===== config.mk =====
export PLATFORM = ihp-sg13g2
export DESIGN_NAME = fetch_unit
export DESIGN_NICKNAME = d
export VERILOG_FILES = /design/src/rtl/fetch_unit.sv
export SDC_FILE = /design/constraint.sdc
export NUM_CORES = 1
export LEC_CHECK = 0
export BUFFER_PORTS_ARGS = -buffer_cell sg13g2_buf_2
export CAP_MARGIN = 30
export CORE_MARGIN = 25
export CORE_UTILIZATION = 25
export DETAILED_ROUTE_END_ITERATION = 8
export PLACE_DENSITY = 0.42
export SETUP_SLACK_MARGIN = 0.1
export SYNTH_ARGS = -nofsm -noshare
export SYNTH_HDL_FRONTEND = slang
export SYNTH_SLANG_ARGS = --single-unit

===== constraint.sdc =====
create_clock -name clk -period 3.4 [get_ports clk]
set_input_delay 0.34 -clock clk [delete_from_list [all_inputs] [get_ports clk]]
set_output_delay 0.34 -clock clk [all_outputs]
set_load 0.005 [all_outputs]

===== src/rtl/fetch_unit.sv =====
// rtl/fetch_unit.sv - instruction fetch stage: program counter, imem request/grant/response, instruction FIFO
// fetch_fifo buffers {inst, pc} pairs; fetch_unit owns the PC and the single-outstanding-request FSM.

module fetch_fifo #(
  parameter int DEPTH = 2,
  parameter int W     = 64
) (
  input  logic                   clk,
  input  logic                   reset,
  input  logic                   flush,
  input  logic                   s_tvalid,
  input  logic [W-1:0]           s_tdata,
  output logic                   m_tvalid,
  output logic [W-1:0]           m_tdata,
  input  logic                   m_tready,
  output logic [$clog2(DEPTH):0] count
);
  localparam int AW = $clog2(DEPTH);
  localparam int CW = AW + 1;

  logic [W-1:0]  mem [DEPTH];
  logic [AW-1:0] rd_ptr;
  logic [AW-1:0] wr_ptr;
  logic          pop;

  assign m_tvalid = (count != '0);
  assign m_tdata  = mem[rd_ptr];
  assign pop      = m_tvalid && m_tready;

  always_ff @(posedge clk) begin
    if (reset) begin
      rd_ptr <= '0;
      wr_ptr <= '0;
      count  <= '0;
      for (int i = 0; i < DEPTH; i++) mem[i] <= '0;
    end else if (flush) begin
      // Flush drops both the pending push and any pop in the same cycle.
      rd_ptr <= '0;
      wr_ptr <= '0;
      count  <= '0;
    end else begin
      if (s_tvalid) begin
        mem[wr_ptr] <= s_tdata;
        wr_ptr      <= wr_ptr + 1'b1;
      end
      if (pop) rd_ptr <= rd_ptr + 1'b1;
      case ({s_tvalid, pop})
        2'b10:   count <= count + CW'(1);
        2'b01:   count <= count - CW'(1);
        default: count <= count;
      endcase
    end
  end
endmodule

module fetch_unit #(
  parameter logic [31:0] RESET_PC = 32'h0000_0000,
  parameter int          DEPTH    = 2
) (
  input  logic        clk,
  input  logic        reset,
  output logic        imem_req,
  output logic [31:0] imem_addr,
  input  logic        imem_gnt,
  input  logic        imem_rvalid,
  input  logic [31:0] imem_rdata,
  input  logic        redirect_valid,
  input  logic [31:0] redirect_pc,
  output logic        inst_valid,
  output logic [31:0] inst,
  output logic [31:0] inst_pc,
  input  logic        inst_ready
);
  localparam int CW = $clog2(DEPTH) + 1;

  typedef enum logic [1:0] {IDLE, WAIT, DISCARD} state_t;

  state_t        state;
  logic [31:0]   fetch_pc;
  logic [31:0]   issued_pc;
  logic [CW-1:0] count;
  logic          fire;
  logic          push;
  logic [63:0]   head;
  logic          unused_pc_bits;

  assign unused_pc_bits = ^redirect_pc[1:0];

  // Space is checked against occupancy without crediting this cycle's pop,
  // so the single outstanding response always has a free slot.
  assign imem_req  = !reset && (state == IDLE) && (count < CW'(DEPTH));
  assign imem_addr = fetch_pc;
  assign fire      = imem_req && imem_gnt;
  assign push      = (state == WAIT) && imem_rvalid && !redirect_valid;

  fetch_fifo #(.DEPTH(DEPTH), .W(64)) u_fifo (
    .clk      (clk),
    .reset    (reset),
    .flush    (redirect_valid),
    .s_tvalid (push),
    .s_tdata  ({imem_rdata, issued_pc}),
    .m_tvalid (inst_valid),
    .m_tdata  (head),
    .m_tready (inst_ready),
    .count    (count)
  );

  assign inst    = head[63:32];
  assign inst_pc = head[31:0];

  always_ff @(posedge clk) begin
    if (reset) begin
      state     <= IDLE;
      fetch_pc  <= {RESET_PC[31:2], 2'b00};
      issued_pc <= {RESET_PC[31:2], 2'b00};
    end else if (redirect_valid) begin
      fetch_pc <= {redirect_pc[31:2], 2'b00};
      // Any request still owed a response on the old path must be drained.
      case (state)
        IDLE:    state <= fire ? DISCARD : IDLE;
        WAIT:    state <= imem_rvalid ? IDLE : DISCARD;
        DISCARD: state <= imem_rvalid ? IDLE : DISCARD;
        default: state <= IDLE;
      endcase
    end else begin
      case (state)
        IDLE: begin
          if (fire) begin
            state     <= WAIT;
            issued_pc <= fetch_pc;
            fetch_pc  <= fetch_pc + 32'd4;
          end
        end
        WAIT:    if (imem_rvalid) state <= IDLE;
        DISCARD: if (imem_rvalid) state <= IDLE;
        default: state <= IDLE;
      endcase
    end
  end
endmodule


==> impl_metrics.tcl <==
set metrics [dict create \
    outcome "finished, violations left" \
    violations "fanout limit" \
    cts.hold.buffers_added 0 \
    drive_gt1_share_pct 17.6 \
    grt_usage_pct 5.33 \
    layout_common_cells "dfrbpq_1 (191), tiehi (191), buf_2 (164)" \
    min_to "imem_addr[23]$_SDFFE_PP0P_" \
    period_minus_slack_ns 2.08 \
    slowest_delay_ns 0.30 \
    clock-root-buffer "buf_8" \
    core_um2 64600 \
    synth_compound_area_share_pct 12.9 \
    critPathLaunchType "flip-flop" \
    yosysUniqueCellTypes 34 \
    p_leak_nw 2820 \
    synthSimpleGateAreaFrac_pct 9.88 \
    firstDrtPassIters 4 \
    drv_cap 0 \
    r2r_start "state[0]$_SDFFE_PP0P_" \
    synth-seq-cells 191 \
    antennaDiodeCount 0 \
    htreeDepth 5 \
    rr_worst_depth 8 \
    path_clk_slew_ns 0.03 \
    cts_setup_buffers 0 \
    cp-end-kind "output port" \
    whs_ns 0.126 \
    drc 0 \
    muxShareOfSynthArea_pct 7.57 \
    cp_top_family "buffers and inverters" \
    clock_sinks 191 \
    grt_pass1_wl_um 56000 \
    ant_nets 0 \
    fanout_violations 1 \
    period_share_pct 61.1 \
    fp.dieH_um 305 \
    gp_congestion 0.519 \
    drt-metal2-wl_um 18300 \
    final.setup.tns_ns 0 \
    synth_comb_area_leader "compound AO/OA/AOI/OAI gates" \
    setup_viol 0 \
    routed_via_density 5.31 \
    start_util_pct 25.3 \
    grt_pass1_vias 7784 \
    fillerInstances 4366 \
    postSynthAreaPerCell_um2 18.5 \
    dr_wl_metal3_um 18800 \
    top_layer "Metal4" \
    clockBufferDepth 3 \
    overflow 0 \
    slew_headroom_pct 73.0 \
    worstSkewPairLatency_ns 0.38 \
    initialDrtViolationCount 195 \
    finalNonFillerCells 1304 \
    taps 0 \
    slew_violations 0 \
    yosysWarnings 1 \
    ir_drop_mv 4.71 \
    synth_xor_area_share_pct 2.40 \
    crit_chain "buf_1 -> buf_1 -> buf_1 -> mux2_1 -> buf_2" \
    worst_pin_slew_ns 0.678 \
    reg2reg_slack_ns 1.34 \
    maxClockFrequency_mhz 481 \
    die_w_um 305 \
    crit_top_cell "buf_1" \
    ys_seq_area_share_pct 57.4 \
    wl_per_cell_um 28.5 \
    final-hold-violation-count 0 \
    cts_resized 0 \
    syn-instance-count 880 \
    antenna_found_initial 0 \
    ios 168 \
    worst-path-buf-inv 4 \
    finalClockSkew_ns 0.00736 \
    num_vias 6920 \
    rows 67 \
    grt_max_degree 17 \
    wl_um 37200 \
    required_ns 3.06 \
    min_from "redirect_pc[23]" \
    critPathSlowestCell "buf_1" \
    synth_flop_cell "dfrbpq_1" \
    crit_fanout 8 \
    power-per-cell-area_nw_per_um2 264 \
    layout.nets 1375 \
    hold_depth 3 \
    portBuffers 161 \
    path_class "reg -> out" \
    timing.rr.end "u_fifo.mem[1][7]$_SDFFCE_PN0P_" \
    wl_metal4_um 108 \
    cp.arrival_ns 1.74 \
    tritoncts "done" \
    dp_cells 1254 \
    cts-buffers-inserted 49 \
    die_area_um2 93300 \
    hold_class "in -> reg" \
    rsz0062_at_grt "false" \
    netlist_area_um2 16300 \
    syn_to_final_growth_pct 25.8 \
    hpwl_um 29300 \
]
Yosys cell counts (11+ instances only):
cell,count,area (µm²)
dfrbpq_1,191,9360
inv_1,137,746
a22oi_1,125,1360
nand2_1,84,610
mux2_1,68,1230
a21oi_1,59,535
buf_1,29,210
xnor2_1,26,377
buf_2,22,200
o21ai_1,22,200
nor2_1,14,102
buf_8,13,307
nand3_1,12,109
nor3_1,11,99.8
nor4_1,11,120
how the worst max path moves through the flow:
stage / start / end / depth (start not counted)
floorplan: reset / imem_addr[29]$_SDFFE_PP0P_ / 7
global placement: reset / imem_addr[12]$_SDFFE_PP0P_ / 8
detailed placement: redirect_valid / u_fifo.mem[1][43]$_SDFFCE_PN0P_ / 9
CTS: flip-flop / inst[19] / 5
global route: state[0]$_SDFFE_PP0P_ / u_fifo.mem[1][7]$_SDFFCE_PN0P_ / 8
finish: flip-flop / inst[19] / 5
metal layers:
| metal | vias up | GRT usage, % |
|---|---|---|
| Metal1 | 3807 | - |
| Metal2 | 3095 | 11.8 |
| Metal3 | 18 | 9.72 |
| Metal4 | 0 | 0 |
| Metal5 | - | 0 |
cell families (layout without fill, tap and decap cells):
group / Yosys count / after routing
compound gates: 207 / 207
mux: 68 / 68
other cells: 2 / 195
xor+xnor: 27 / 27
buf+inv: 210 / 441
flops: 191 / 191
simple gates: 175 / 175
power by group:
group | internal (mW) | switching (mW) | total (mW)
registers | 3.08 | 0.0288 | 3.11
clock network | 1.40 | 0.709 | 2.11
logic | 0.0689 | 0.117 | 0.186
cell type report:
| cell class | instances | area (µm²) | share of cell area [%] |
|---|---|---|---|
| tie | 195 | 1420 | 6.90 |
| inverter | 137 | 746 | 3.63 |
| timing repair buffer | 254 | 2150 | 10.5 |
| clock inverter | 1 | 5.44 | 0.0265 |
| sequential | 191 | 9360 | 45.6 |
| clock buffer | 49 | 1500 | 7.33 |
| multi-input combinational | 477 | 5350 | 26.1 |
through the flow:
| step | utilization (%) | setup WS (ns) | power, mW | cell area, µm² |
|---|---|---|---|---|
| 6_report | 31.8 | 1.32 | 5.41 | 20500 |
| 5_1_grt | 31.8 | 1.03 | 5.62 | 20500 |
| 4_1_cts | 31.8 | 1.25 | 5.47 | 20500 |
| 3_5_place_dp | 29.5 | 1.15 | 3.33 | 19000 |
| 3_3_place_gp | 29.5 | 1.18 | 3.33 | 19000 |
| 2_1_floorplan | - | 2.07 | 3.24 | 17700 |
worst register-to-register path: cells and delay by family (launching register included):
kind | cells | stage delay (ns)
AOI/OAI and AO/OA | 1 | 0.11
buffers and inverters | 4 | 0.65
DFF | 1 | 0.21
and+or+nand+nor | 3 | 0.97
flip-flops by register name, summed over array words and instances, names as in the netlist, named ones only:
register	flops
u_fifo.mem	124
imem_addr	30
issued_pc	30
state	2
u_fifo.count	2
u_fifo.rd_ptr	1
u_fifo.wr_ptr	1
(Power assumes the default switching activity.)
